`config.mk`:
```
export PLATFORM = asap7
export DESIGN_NAME = hazard_scoreboard
export DESIGN_NICKNAME = d
export VERILOG_FILES = /design/src/rtl/hazard_scoreboard.sv
export SDC_FILE = /design/constraint.sdc
export NUM_CORES = 1
export LEC_CHECK = 0
export ABC_AREA = 1
export CAP_MARGIN = 25
export CORE_ASPECT_RATIO = 1.75
export CORE_MARGIN = 2
export CORE_UTILIZATION = 55
export CORNER = TC
export CTS_CLUSTER_SIZE = 16
export DETAILED_ROUTE_END_ITERATION = 7
export DONT_BUFFER_PORTS = 1
export PLACE_DENSITY_LB_ADDON = 0.08
export RECOVER_POWER = 100
export SYNTH_ARGS = -nofsm -noshare
export SYNTH_HDL_FRONTEND = slang
export SYNTH_SLANG_ARGS = --single-unit
```
`constraint.sdc`:
```
# times in ps, capacitances in fF
create_clock -name clk -period 520 [get_ports clk]
set_input_delay 52 -clock clk [delete_from_list [all_inputs] [get_ports clk]]
set_output_delay 52 -clock clk [all_outputs]
set_load 3 [all_outputs]
```
`src/rtl/hazard_scoreboard.sv`:
```
// hazard_scoreboard
// -----------------------------------------------------------------------------
// Per-register countdown scoreboard that produces the ID-stage stall for a
// 5-stage MIPS-style pipeline with configurable ALU and load latencies.
// Each architectural register r (r != 0) has a 3-bit counter holding the
// number of cycles until its in-flight result can be forwarded to ID.
// A stall freezes PC and IF/ID and inserts a bubble into EX.
//
// Parameters:
//   REG_AW   register address width (2**REG_AW registers, r0 is hard zero)
//   ALU_LAT  cycles after issue until an RTYPE/ADDI result reaches ID (1..7)
//   LOAD_LAT cycles after issue until an LW result reaches ID (ALU_LAT..7)
//   CNT_W    width of the saturating stall-cycle counter
//
// Ports:
//   clk          rising-edge clock
//   reset        asynchronous active-high reset
//   id_valid     ID holds a real instruction
//   id_kill      ID instruction squashed this cycle; suppresses issue/stall
//   id_op        ID opcode
//   id_rs/rt/rd  ID register fields
//   id_stall     combinational: hold ID and insert a bubble
//   issue        combinational: id_valid & ~id_kill & ~id_stall
//   busy         bit r set while register r has a pending result
//   stall_cycles saturating count of cycles with id_stall = 1
//   illegal_op   one-cycle pulse after an unsupported opcode issues
// -----------------------------------------------------------------------------
module hazard_scoreboard #(
    parameter int REG_AW   = 5,
    parameter int ALU_LAT  = 1,
    parameter int LOAD_LAT = 2,
    parameter int CNT_W    = 16
) (
    input  logic                   clk,
    input  logic                   reset,
    input  logic                   id_valid,
    input  logic                   id_kill,
    input  logic [5:0]             id_op,
    input  logic [REG_AW-1:0]      id_rs,
    input  logic [REG_AW-1:0]      id_rt,
    input  logic [REG_AW-1:0]      id_rd,
    output logic                   id_stall,
    output logic                   issue,
    output logic [2**REG_AW-1:0]   busy,
    output logic [CNT_W-1:0]       stall_cycles,
    output logic                   illegal_op
);

    localparam int NREG = 2**REG_AW;

    localparam logic [5:0] OP_RTYPE = 6'b000000;
    localparam logic [5:0] OP_J     = 6'b000010;
    localparam logic [5:0] OP_BEQ   = 6'b000100;
    localparam logic [5:0] OP_ADDI  = 6'b001000;
    localparam logic [5:0] OP_LW    = 6'b100011;
    localparam logic [5:0] OP_SW    = 6'b101011;

    localparam logic [2:0] ALU_LAT_C  = 3'(ALU_LAT);
    localparam logic [2:0] LOAD_LAT_C = 3'(LOAD_LAT);

    // ------------------------------------------------------------------
    // Instruction decode
    // ------------------------------------------------------------------
    logic              uses_rs;
    logic              uses_rt;
    logic              is_beq;
    logic              has_dest;
    logic [REG_AW-1:0] dest;
    logic [2:0]        dest_lat;
    logic              supported;
    logic              dest_we;

    always_comb begin
        uses_rs   = 1'b0;
        uses_rt   = 1'b0;
        is_beq    = 1'b0;
        has_dest  = 1'b0;
        dest      = id_rt;
        dest_lat  = ALU_LAT_C;
        supported = 1'b1;
        case (id_op)
            OP_RTYPE: begin
                uses_rs  = 1'b1;
                uses_rt  = 1'b1;
                has_dest = 1'b1;
                dest     = id_rd;
            end
            OP_ADDI: begin
                uses_rs  = 1'b1;
                has_dest = 1'b1;
            end
            OP_LW: begin
                uses_rs  = 1'b1;
                has_dest = 1'b1;
                dest_lat = LOAD_LAT_C;
            end
            OP_SW: begin
                uses_rs = 1'b1;
                uses_rt = 1'b1;
            end
            OP_BEQ: begin
                uses_rs = 1'b1;
                uses_rt = 1'b1;
                is_beq  = 1'b1;
            end
            OP_J: begin
            end
            default: begin
                supported = 1'b0;
            end
        endcase
    end

    // Register 0 is never recorded as a destination.
    assign dest_we = has_dest & (dest != '0);

    // ------------------------------------------------------------------
    // Counter array. cnt_view gives indexed read access to every counter,
    // with entry 0 tied to zero so r0 always reads as ready.
    // ------------------------------------------------------------------
    logic [NREG-1:0][2:0] cnt_view;

    assign cnt_view[0] = 3'd0;
    assign busy[0]     = 1'b0;

    genvar gi;
    generate
        for (gi = 1; gi < NREG; gi++) begin : g_reg
            logic [2:0] cnt_q;
            logic [2:0] cnt_d;

            // A new issue to this register reloads the counter and takes
            // priority over the decrement; a busy register is simply
            // reloaded (WAW needs no stall).
            always_comb begin
                cnt_d = (cnt_q != 3'd0) ? (cnt_q - 3'd1) : 3'd0;
                if (issue && dest_we && (dest == REG_AW'(gi))) begin
                    cnt_d = dest_lat;
                end
            end

            always_ff @(posedge clk or posedge reset) begin
                if (reset) begin
                    cnt_q <= 3'd0;
                end else begin
                    cnt_q <= cnt_d;
                end
            end

            assign cnt_view[gi] = cnt_q;
            assign busy[gi]     = (cnt_q != 3'd0);
        end
    endgenerate

    // ------------------------------------------------------------------
    // Operand readiness and stall
    // ------------------------------------------------------------------
    logic [2:0] rs_cnt;
    logic [2:0] rt_cnt;
    logic       rs_ready;
    logic       rt_ready;

    assign rs_cnt = cnt_view[id_rs];
    assign rt_cnt = cnt_view[id_rt];

    // BEQ resolves in ID and needs the value now (cnt == 0); every other
    // consumer reads in EX one cycle later, so cnt == 1 is early enough.
    assign rs_ready = (id_rs == '0) || (is_beq ? (rs_cnt == 3'd0) : (rs_cnt <= 3'd1));
    assign rt_ready = (id_rt == '0) || (is_beq ? (rt_cnt == 3'd0) : (rt_cnt <= 3'd1));

    assign id_stall = id_valid & ~id_kill &
                      ((uses_rs & ~rs_ready) | (uses_rt & ~rt_ready));
    assign issue    = id_valid & ~id_kill & ~id_stall;

    // ------------------------------------------------------------------
    // Stall-cycle counter (saturating) and illegal-opcode pulse
    // ------------------------------------------------------------------
    logic [CNT_W-1:0] stall_cycles_q;
    logic [CNT_W-1:0] stall_cycles_d;
    logic             illegal_op_q;
    logic             illegal_op_d;

    always_comb begin
        stall_cycles_d = stall_cycles_q;
        if (id_stall && (stall_cycles_q != {CNT_W{1'b1}})) begin
            stall_cycles_d = stall_cycles_q + 1'b1;
        end
        illegal_op_d = issue & ~supported;
    end

    always_ff @(posedge clk or posedge reset) begin
        if (reset) begin
            stall_cycles_q <= '0;
            illegal_op_q   <= 1'b0;
        end else begin
            stall_cycles_q <= stall_cycles_d;
            illegal_op_q   <= illegal_op_d;
        end
    end

    assign stall_cycles = stall_cycles_q;
    assign illegal_op   = illegal_op_q;

endmodule
```
==> results of run 1 <==
cell usage after synthesis:
master	number	area, um2
BUFx4f	5	0.5832
BUFx2	17	1.239
NAND3x1	44	7.057
NOR2x2	6	0.8748
AND4x1	2	0.2041
OR3x1	29	2.537
OA21x2	41	4.184
AOI211x1	3	0.5249
BUFx6f	3	0.4374
AO21x1	38	3.324
DFFASRHQNx1	110	41.70
AOI21x1	42	4.899
AND3x1	49	4.287
XOR2x2	14	2.245
TIELOx1	1	0.04374
OR4x1	1	0.1021
INVx3	2	0.1458
OAI21x1	195	22.74
AOI22x1	8	1.166
NAND2x2	4	0.5832
XNOR2x2	1	0.1604
AND2x2	70	6.124
INVx1	166	7.261
BUFx3	15	1.312
INVx2	6	0.3499
TIEHIx1	1	0.04374
OAI22x1	5	0.7290
OR5x1	1	0.1166
NOR2x1	84	7.348
NOR3x1	4	0.6415
AO22x1	1	0.1312
NAND2x1	78	6.823
registers in the layout, summed over array words and instances (netlist names):
signal,cells
g.cnt_q,93
illegal_op,1
stall_cycles,16
worst max-delay path, delay by kind of cell (launching register included):
family | cells | cell delay [ps]
compound gates | 4 | 70
buf+inv | 2 | 88
flops | 1 | 78
simple gates | 5 | 72
area by class of cell:
cell class | count | area, um2
timing repair buffer | 15 | 1.268
sequential | 110 | 41.70
clock inverter | 4 | 0.3353
fill | 1373 | 92.50
inverter | 174 | 7.771
clock buffer | 12 | 1.400
tap | 148 | 4.316
multi-input combinational | 720 | 76.75
tie | 111 | 4.855
power by group:
group / internal [mW] / switching [mW]
Combinational: 0.0216 / 0.0544
Clock: 0.0531 / 0.0862
Sequential: 0.140 / 0.00459
Total: 0.215 / 0.145
worst max path at each step:
stage                                       from                          end  slack [ps]  cells after the start
floorplan            stall_cycles[0]$_DFFE_PP0P_  stall_cycles[5]$_DFFE_PP0P_         127                     13
global placement                        id_rs[0]  stall_cycles[5]$_DFFE_PP0P_         100                     14
finish               g_reg[2].cnt_q[0]$_DFF_PP0_                        issue          77                     11
CTS                 g_reg[14].cnt_q[1]$_DFF_PP0_                        issue          88                     11
global route         g_reg[2].cnt_q[0]$_DFF_PP0_                        issue          58                     11
detailed placement                      id_rs[0]  stall_cycles[6]$_DFFE_PP0P_          97                     14
routing by layer:
layer  vias to the layer above  GRT usage [%]  wire [um]
M7                           -              0          0
M3                         555          23.05       1729
M1                        3489              -          -
M2                        5357          18.87        982
M4                          76          3.765        333
M6                           0              0          0
M5                           0          3.128        119
per-stage QoR:
stage	cells	util, %	setup WS, ps	hold WS [ps]	power, mW
global placement	1277	59.26	99.64	75.40	0.2251
floorplan	1155	-	127.4	78.76	0.2228
global route	1294	59.94	57.95	14.62	0.3732
CTS	1294	60.04	88.26	10.29	0.3622
detailed placement	1277	59.26	96.65	74.75	0.2254
finish	1294	59.94	76.57	18.64	0.3599
repair_timing:
action,4_1_cts,5_1_grt
hold buffers,1,0
setup buffers,0,0
hold endpoints to repair,17,0
cell families after synthesis:
group                  count (synthesis)
AO/OA/AOI/OAI                        333
flip-flops                           110
AND/OR/NAND/NOR                      372
XOR/XNOR                              15
buffers and inverters                214
other                                  2
==> metrics.txt, run 1 <==
final std cell area, no fill=138.4 um2; # DRC=0; routed wire length=between 3 and 4 mm; hpwl dp=2.416 mm; Placed Instance Area=136.8 um2; number of global-route vias before repair=8735; Final TNS setup=0 ps; Max Transition Viols Final=62; sequential fraction of the synthesis area=32.10%; Top-Level Pins=76; Final Critical Period=443.4 ps; worst flop-to-flop path startpoint=g_reg[14].cnt_q[1]$_DFF_PP0_; CTS tree=done; Final ANT Viol Nets=0; WL/cell=about 2.4 um; ANT cells=0; most common cell after layout, fill and taps aside=OAI21x1; die width=15.62 um; via/cell ratio=7.324; outcome=finished with violations; register bit total from synthesis=110; Final nets=1166; clk slew on worst S/H paths=31 ps; Worst setup SP type=flop; Core Area=230.9 um2; first-pass iteration count of the detailed router=4; min-delay worst type=in -> reg; P per Cell Area=2600 nW/um2; P_leak=108.1 nW; period utilisation layout=85.28%; Max Clock Freq=2.255 GHz; worst path required time=468 ps; r2r setup slk=80 ps; Placer Congestion=0.6231; synthesized instance count=about 1000; Compound-Gate Fraction of Synth Area=29.02%; Worst-Skew Late Latency=roughly 74 ps; combinational family with the most area after synthesis=compound AO/OA/AOI/OAI gates; CP peak stage delay=78 ps; share of cells above drive strength 1=about 15%; FP Rows=74; first-pass GRT wire length=4.752 mm; worst path cell trace=INVx1 > OAI21x1 > NOR2x1 > NOR2x1 > NOR2x1 > AOI21x1 > AOI21x1 > NAND2x1 > AOI21x1 > NOR3x1 > BUFx2; Hold Path Depth=3; root buffer cell=BUFx4; Clock Sinks=110; failing checks=max-capacitance violations, max-slew violations; Vias=9477; Critical Path AT=391 ps; synth unique cells=32; I/O Buffers=0; post-synthesis xor/xnor area fraction=1.852%; slew margin rel.=-73.44%; layout overhead on the synthesized area=6.520%; Die Y=between 20 and 25 um; TritonCTS buffer count=9; Peak supply drop=between 1 and 1.5 mV; grt total ovfl=0; level count of the clock H-tree=3; CP Max Fanout=12; RSZ-0062 raised after global routing=no; syn avg cell area=roughly 0.12 um2; Worst Tran Pin Value=555.0 ps; area share of fa/ha/maj cells after synthesis=0%; R2R cell count=14; starting density of the core=between 50% and 60%; Hold Path End=illegal_op$_DFF_PP0_; Max-cap violations=1; Final Hold Violating Endpoints=0; capturing point of the worst reg2reg path=stall_cycles[6]$_DFFE_PP0P_; # resized after CTS=0; all-layer global routing usage=10.11%; CP endpoint kind=output pin; critical path class=reg -> out; simple-gate share of the synthesized area=around 28%; Yosys Warn Count=1; critical path's slowest cell=DFFASRHQNx1; clock buffer depth=2; Die ar.=380.0 um2; Clock Skews=6.412 ps; initial drt markers=144; largest net degree at the start of global routing=a little over 60; Synth Cell Area=129.9 um2; HP Start=id_op[1]; Final Setup Violations=0; commonest cells after routing, fill and taps aside=195 x OAI21x1, 165 x INVx1, 110 x DFFASRHQNx1, 110 x TIEHIx1, 85 x NOR2x1
(Power assumes the default switching activity.)
==> run 2: changes to the inputs <==
--- a/config.mk
+++ b/config.mk
@@ -6,6 +6,7 @@
 export NUM_CORES = 1
 export LEC_CHECK = 0
 export ABC_AREA = 1
+export BUFFER_PORTS_ARGS = -buffer_cell BUFx3_ASAP7_75t_R
 export CAP_MARGIN = 25
 export CORE_ASPECT_RATIO = 1.75
 export CORE_MARGIN = 2
@@ -13,7 +14,6 @@
 export CORNER = TC
 export CTS_CLUSTER_SIZE = 16
 export DETAILED_ROUTE_END_ITERATION = 7
-export DONT_BUFFER_PORTS = 1
 export PLACE_DENSITY_LB_ADDON = 0.08
 export RECOVER_POWER = 100
 export SYNTH_ARGS = -nofsm -noshare
==> constraint.sdc (replaced) <==
# times in ps, capacitances in fF
create_clock -name clk -period 570 [get_ports clk]
set_input_delay 57 -clock clk [delete_from_list [all_inputs] [get_ports clk]]
set_output_delay 57 -clock clk [all_outputs]
set_load 3 [all_outputs]
==> metrics.txt, run 2 (synthesis gave the netlist of run 1 again) <==
outcome=finished with violations; failing checks=max-capacitance violations, max-slew violations; Final Hold Violating Endpoints=0; Placer Congestion=0.6349; CP peak stage delay=roughly 130 ps; WL/cell=~2.3 um; first-pass GRT wire length=about 4.8 mm; Final Setup Violations=0; most used cell along the critical path=NAND2x1; Critical Path AT=560 ps; number of global-route vias before repair=8889; Worst Tran Pin Value=around 470 ps; Max Transition Viols Final=56; critical path's slowest cell=BUFx2; share of cells above drive strength 1=20.21%; TritonCTS buffer count=9; most common cell after layout, fill and taps aside=OAI21x1; clock buffer depth=2; worst path required time=between 600 and 700 ps; CP Max Fanout=between 50 and 60; root buffer cell=BUFx4; Max-cap violations=1; # DRC=0; clk slew on worst S/H paths=between 30 and 40 ps; Final ANT Viol Nets=0; die width=15.62 um; CP endpoint kind=flop; period utilisation layout=89.10%; hpwl dp=around 2.5 mm; largest net degree at the start of global routing=57; all-layer global routing usage=10.10%; initial drt markers=approximately 170; Die ar.=380.0 um2; ANT cells=0; via/cell ratio=7.004; Vias=roughly 9600; layout overhead on the synthesized area=11.13%; Core Area=230.9 um2; Final nets=about 1200; critical path class=reg -> reg; Die Y=24.33 um; FP Rows=74; P per Cell Area=2420 nW/um2; routed wire length=3.142 mm; Post-CTS Setup Bufs=0; Peak supply drop=1.175 mV; RSZ-0062 raised after global routing=no; first-pass iteration count of the detailed router=4; Clock Sinks=110; # resized after CTS=0; commonest cells after routing, fill and taps aside=195 x OAI21x1, 165 x INVx1, 110 x DFFASRHQNx1, 110 x TIEHIx1, 85 x NOR2x1; I/O Buffers=74; Final TNS setup=0 ps; slew margin rel.=-48.26%; CTS tree=done; Top-Level Pins=76; Placed Cells=1349; Clock Skews=7.756 ps; fill count=1382; starting density of the core=56.27%; P_leak=117.1 nW; min-delay worst type=in -> reg; Hold Buf Count CTS=0; level count of the clock H-tree=3; worst path cell trace=NAND2x1 > NOR2x1 > NOR2x1 > OAI21x1 > NAND2x1 > NOR2x1 > NAND2x1 > NAND2x1 > AOI21x1 > NOR2x2 > NAND3x1 > BUFx2 > OAI21x1 > OAI21x1; Non-Filler Instances=1365; max FFs per register=93; Worst setup SP type=flop; Worst-Skew Late Latency=75 ps; Max Clock Freq=a little under 2 GHz; grt total ovfl=0; Final Critical Period=507.9 ps; Biggest register=g.cnt_q
==> run 2: changes by cell type in the layout (fill, tap and decap cells not counted) <==
cell / previous run / this run
BUFx2: 8 / 54
BUFx3: 7 / 30
INVx3: 5 / 2
INVx5: 0 / 2
BUFx6f: 1 / 2
BUFx8: 0 / 1
CKINVDCx6p67: 0 / 1
INVx4: 0 / 1
INVx6: 1 / 0
==> run 2: power by group <==
group | switching (mW) | leakage [nW] | internal [mW] | total [mW]
registers | 0.00426 | 15.5 | 0.128 | 0.132
logic | 0.0574 | 99.1 | 0.0252 | 0.0827
clock network | 0.0809 | 2.46 | 0.0539 | 0.135
total | 0.143 | 117 | 0.207 | 0.349
==> run 2: layout make-up <==
cell class | instances | area (um2) | share of cell area, %
tap | 148 | 4.316 | 2.989
sequential | 110 | 41.70 | 28.88
clock inverter | 4 | 0.6415 | 0.4443
clock buffer | 12 | 1.502 | 1.040
inverter | 174 | 7.771 | 5.382
multi-input combinational | 720 | 76.75 | 53.16
timing repair buffer | 86 | 6.853 | 4.746
tie | 111 | 4.855 | 3.363
==> run 2: critical path, delay by kind of cell, from the launching register on <==
family	cells	cell delay, ps
DFF	1	73
AOI/OAI and AO/OA	4	89
and+or+nand+nor	9	166
buffers and inverters	1	128
==> run 2: final timing paths <==
check                                                  start                           end  slack [ps]  cells after the start
worst max register to register  g_reg[14].cnt_q[1]$_DFF_PP0_  g_reg[28].cnt_q[0]$_DFF_PP0_          62                     14
worst min register to register  stall_cycles[15]$_DFFE_PP0P_  stall_cycles[15]$_DFFE_PP0P_          72                      2
worst min-delay path                                id_op[1]          illegal_op$_DFF_PP0_          39                      4
worst max-delay path            g_reg[14].cnt_q[1]$_DFF_PP0_  g_reg[28].cnt_q[0]$_DFF_PP0_          62                     14
max in group asynchronous                              reset  g_reg[11].cnt_q[0]$_DFF_PP0_         209                      3
min in group asynchronous                              reset   stall_cycles[5]$_DFFE_PP0P_          98                      2
==> run 2: layer usage <==
layer / vias up / wire length (um) / global-route usage (%)
M1: 3631 / - / -
M2: 5363 / 990 / 19.41
M3: 505 / 1771 / 23.60
M4: 61 / 281 / 2.610
M5: 0 / 98 / 2.906
M6: 0 / 0 / 0
M7: - / 0 / 0
==> run 2: through the flow <==
step / worst slack (ps) / total power [mW] / utilization, % / area, um2 / hold WS (ps)
floorplan: 177.4 / 0.2033 / - / 134.7 / 78.76
global placement: 103.5 / 0.2198 / 62.04 / 143.2 / 75.06
detailed placement: 98.35 / 0.2201 / 62.04 / 143.2 / 74.17
CTS: 87.82 / 0.3528 / 62.96 / 145.4 / 8.765
global route: 52.64 / 0.3619 / 62.53 / 144.4 / 34.59
finish: 62.14 / 0.3493 / 62.53 / 144.4 / 39.40
==> run 3: changes to the inputs <==
--- a/config.mk
+++ b/config.mk
@@ -8,7 +8,6 @@
 export ABC_AREA = 1
 export BUFFER_PORTS_ARGS = -buffer_cell BUFx3_ASAP7_75t_R
 export CAP_MARGIN = 25
-export CORE_ASPECT_RATIO = 1.75
 export CORE_MARGIN = 2
 export CORE_UTILIZATION = 55
 export CORNER = TC
==> metrics.txt, run 3 (synthesis gave the netlist of run 1 again) <==
root buffer cell=BUFx4; share of cells above drive strength 1=20.15%; grt total ovfl=0; ANT cells=0; Final nets=between 1000 and 1500; Die ar.=375.2 um2; Top-Level Pins=76; Max-cap violations=1; Peak supply drop=1.770 mV; Placed Cells=between 1000 and 1500; Vias=9755; RSZ-0062 raised after global routing=no; failing checks=max-capacitance violations, max-slew violations; Final TNS setup=0 ps; CP endpoint kind=output pin; final std cell area, no fill=143.0 um2; Die Y=19.37 um; largest net degree at the start of global routing=67; worst path required time=513 ps; Final Hold Violating Endpoints=0; level count of the clock H-tree=3; Max Transition Viols Final=67; Final ANT Viol Nets=0; P_leak=116.5 nW; first-pass GRT wire length=roughly 4.7 mm; FP Rows=56; critical path class=reg -> out; Worst-Skew Late Latency=72 ps; TritonCTS buffer count=9; Final Critical Period=between 500 and 600 ps; slew margin rel.=-88.54%; number of global-route vias before repair=about 8800; # resized after CTS=0; CP Max Fanout=16; commonest cells after routing, fill and taps aside=195 x OAI21x1, 165 x INVx1, 110 x DFFASRHQNx1, 110 x TIEHIx1, 85 x NOR2x1; first-pass iteration count of the detailed router=4; clock buffer depth=2; starting density of the core=56.23%; Placed Instance Area=roughly 140 um2; die width=19.37 um; Final Setup Violations=0; via/cell ratio=roughly 7.3; Biggest register=g.cnt_q; Clock Sinks=110; routed wire length=about 3.1 mm; I/O Buffers=74; hpwl dp=approximately 2.3 mm; initial drt markers=between 100 and 150; min-delay worst type=in -> reg; clk slew on worst S/H paths=37 ps; Worst setup SP type=flop; WL/cell=2.308 um; most common cell after layout, fill and taps aside=OAI21x1; Non-Filler Instances=1328; layout overhead on the synthesized area=10.10%; CTS tree=done; # DRC=0; Max Clock Freq=1.958 GHz; P per Cell Area=2403 nW/um2; Critical Path AT=about 450 ps; Core Area=231.1 um2; Placer Congestion=0.5878; Power, Total=0.3437 mW; Worst Tran Pin Value=603.3 ps; outcome=finished with violations; Hold Buf Count CTS=0; Clock Skews=~7.6 ps; max FFs per register=between 90 and 100; all-layer global routing usage=9.934%; period utilisation layout=between 80% and 90%; Post-CTS Setup Bufs=0
==> run 3: cell types whose count changed in the layout (fill, tap and decap cells not counted) <==
cell / change
INVx3: +1
CKINVDCx6p67: -1
CKINVDCx5p33: +1
BUFx10: -1
BUFx6f: -1
BUFx2: -1
BUFx3: +1
==> run 3: final cells by class <==
type,count,area (um2)
Fill cell,1360,88.02
Multi-Input combinational cell,720,76.75
Sequential cell,110,41.70
Inverter,174,7.771
Timing Repair Buffer,85,6.721
Tie cell,111,4.855
Tap cell,112,3.266
Clock buffer,11,1.298
Clock inverter,5,0.6853
==> run 3: critical path, stage by stage, from the launching register on <==
cell and delay, ps:
DFFASRHQNx1 84, INVx1 36, AOI211x1 29, OAI21x1 26, NAND3x1 16, NAND2x1 19, NAND2x1 13, AOI21x1 23
NOR3x1 19, BUFx2 55, BUFx2 47
==> run 3: stage by stage <==
stage / worst slack, ps / hold slack, ps / utilization, %
floorplan: 177.4 / 78.76 / -
global placement: 99.29 / 76.20 / 61.45
detailed placement: 93.26 / 75.87 / 61.45
CTS: 81.74 / 20.41 / 62.30
global route: 44.17 / 41.02 / 61.91
finish: 59.35 / 40.63 / 61.91
==> run 3: routing by layer <==
metal	global-route usage, %	routed length (um)
M2	22.40	1084
M3	21.54	1584
M4	2.012	306
M5	2.112	90
M6	0	0
M7	0	0
==> run 3: worst paths after layout <==
check / endpoint / depth (start not counted) / slack, ps / startpoint
worst max-delay path: issue / 10 / 59 / g_reg[31].cnt_q[0]$_DFF_PP0_
worst min-delay path: illegal_op$_DFF_PP0_ / 4 / 41 / id_op[1]
worst max register to register: stall_cycles[14]$_DFFE_PP0P_ / 12 / 120 / stall_cycles[0]$_DFFE_PP0P_
worst min register to register: stall_cycles[15]$_DFFE_PP0P_ / 2 / 74 / stall_cycles[15]$_DFFE_PP0P_
max in group asynchronous: g_reg[24].cnt_q[1]$_DFF_PP0_ / 3 / 197 / reset
min in group asynchronous: illegal_op$_DFF_PP0_ / 2 / 121 / reset
==> run 3: report_power, final <==
part           total [mW]  switching [mW]  internal (mW)
registers           0.132         0.00433          0.128
logic              0.0822          0.0570         0.0251
clock network       0.130          0.0825         0.0472
total               0.344           0.144          0.200
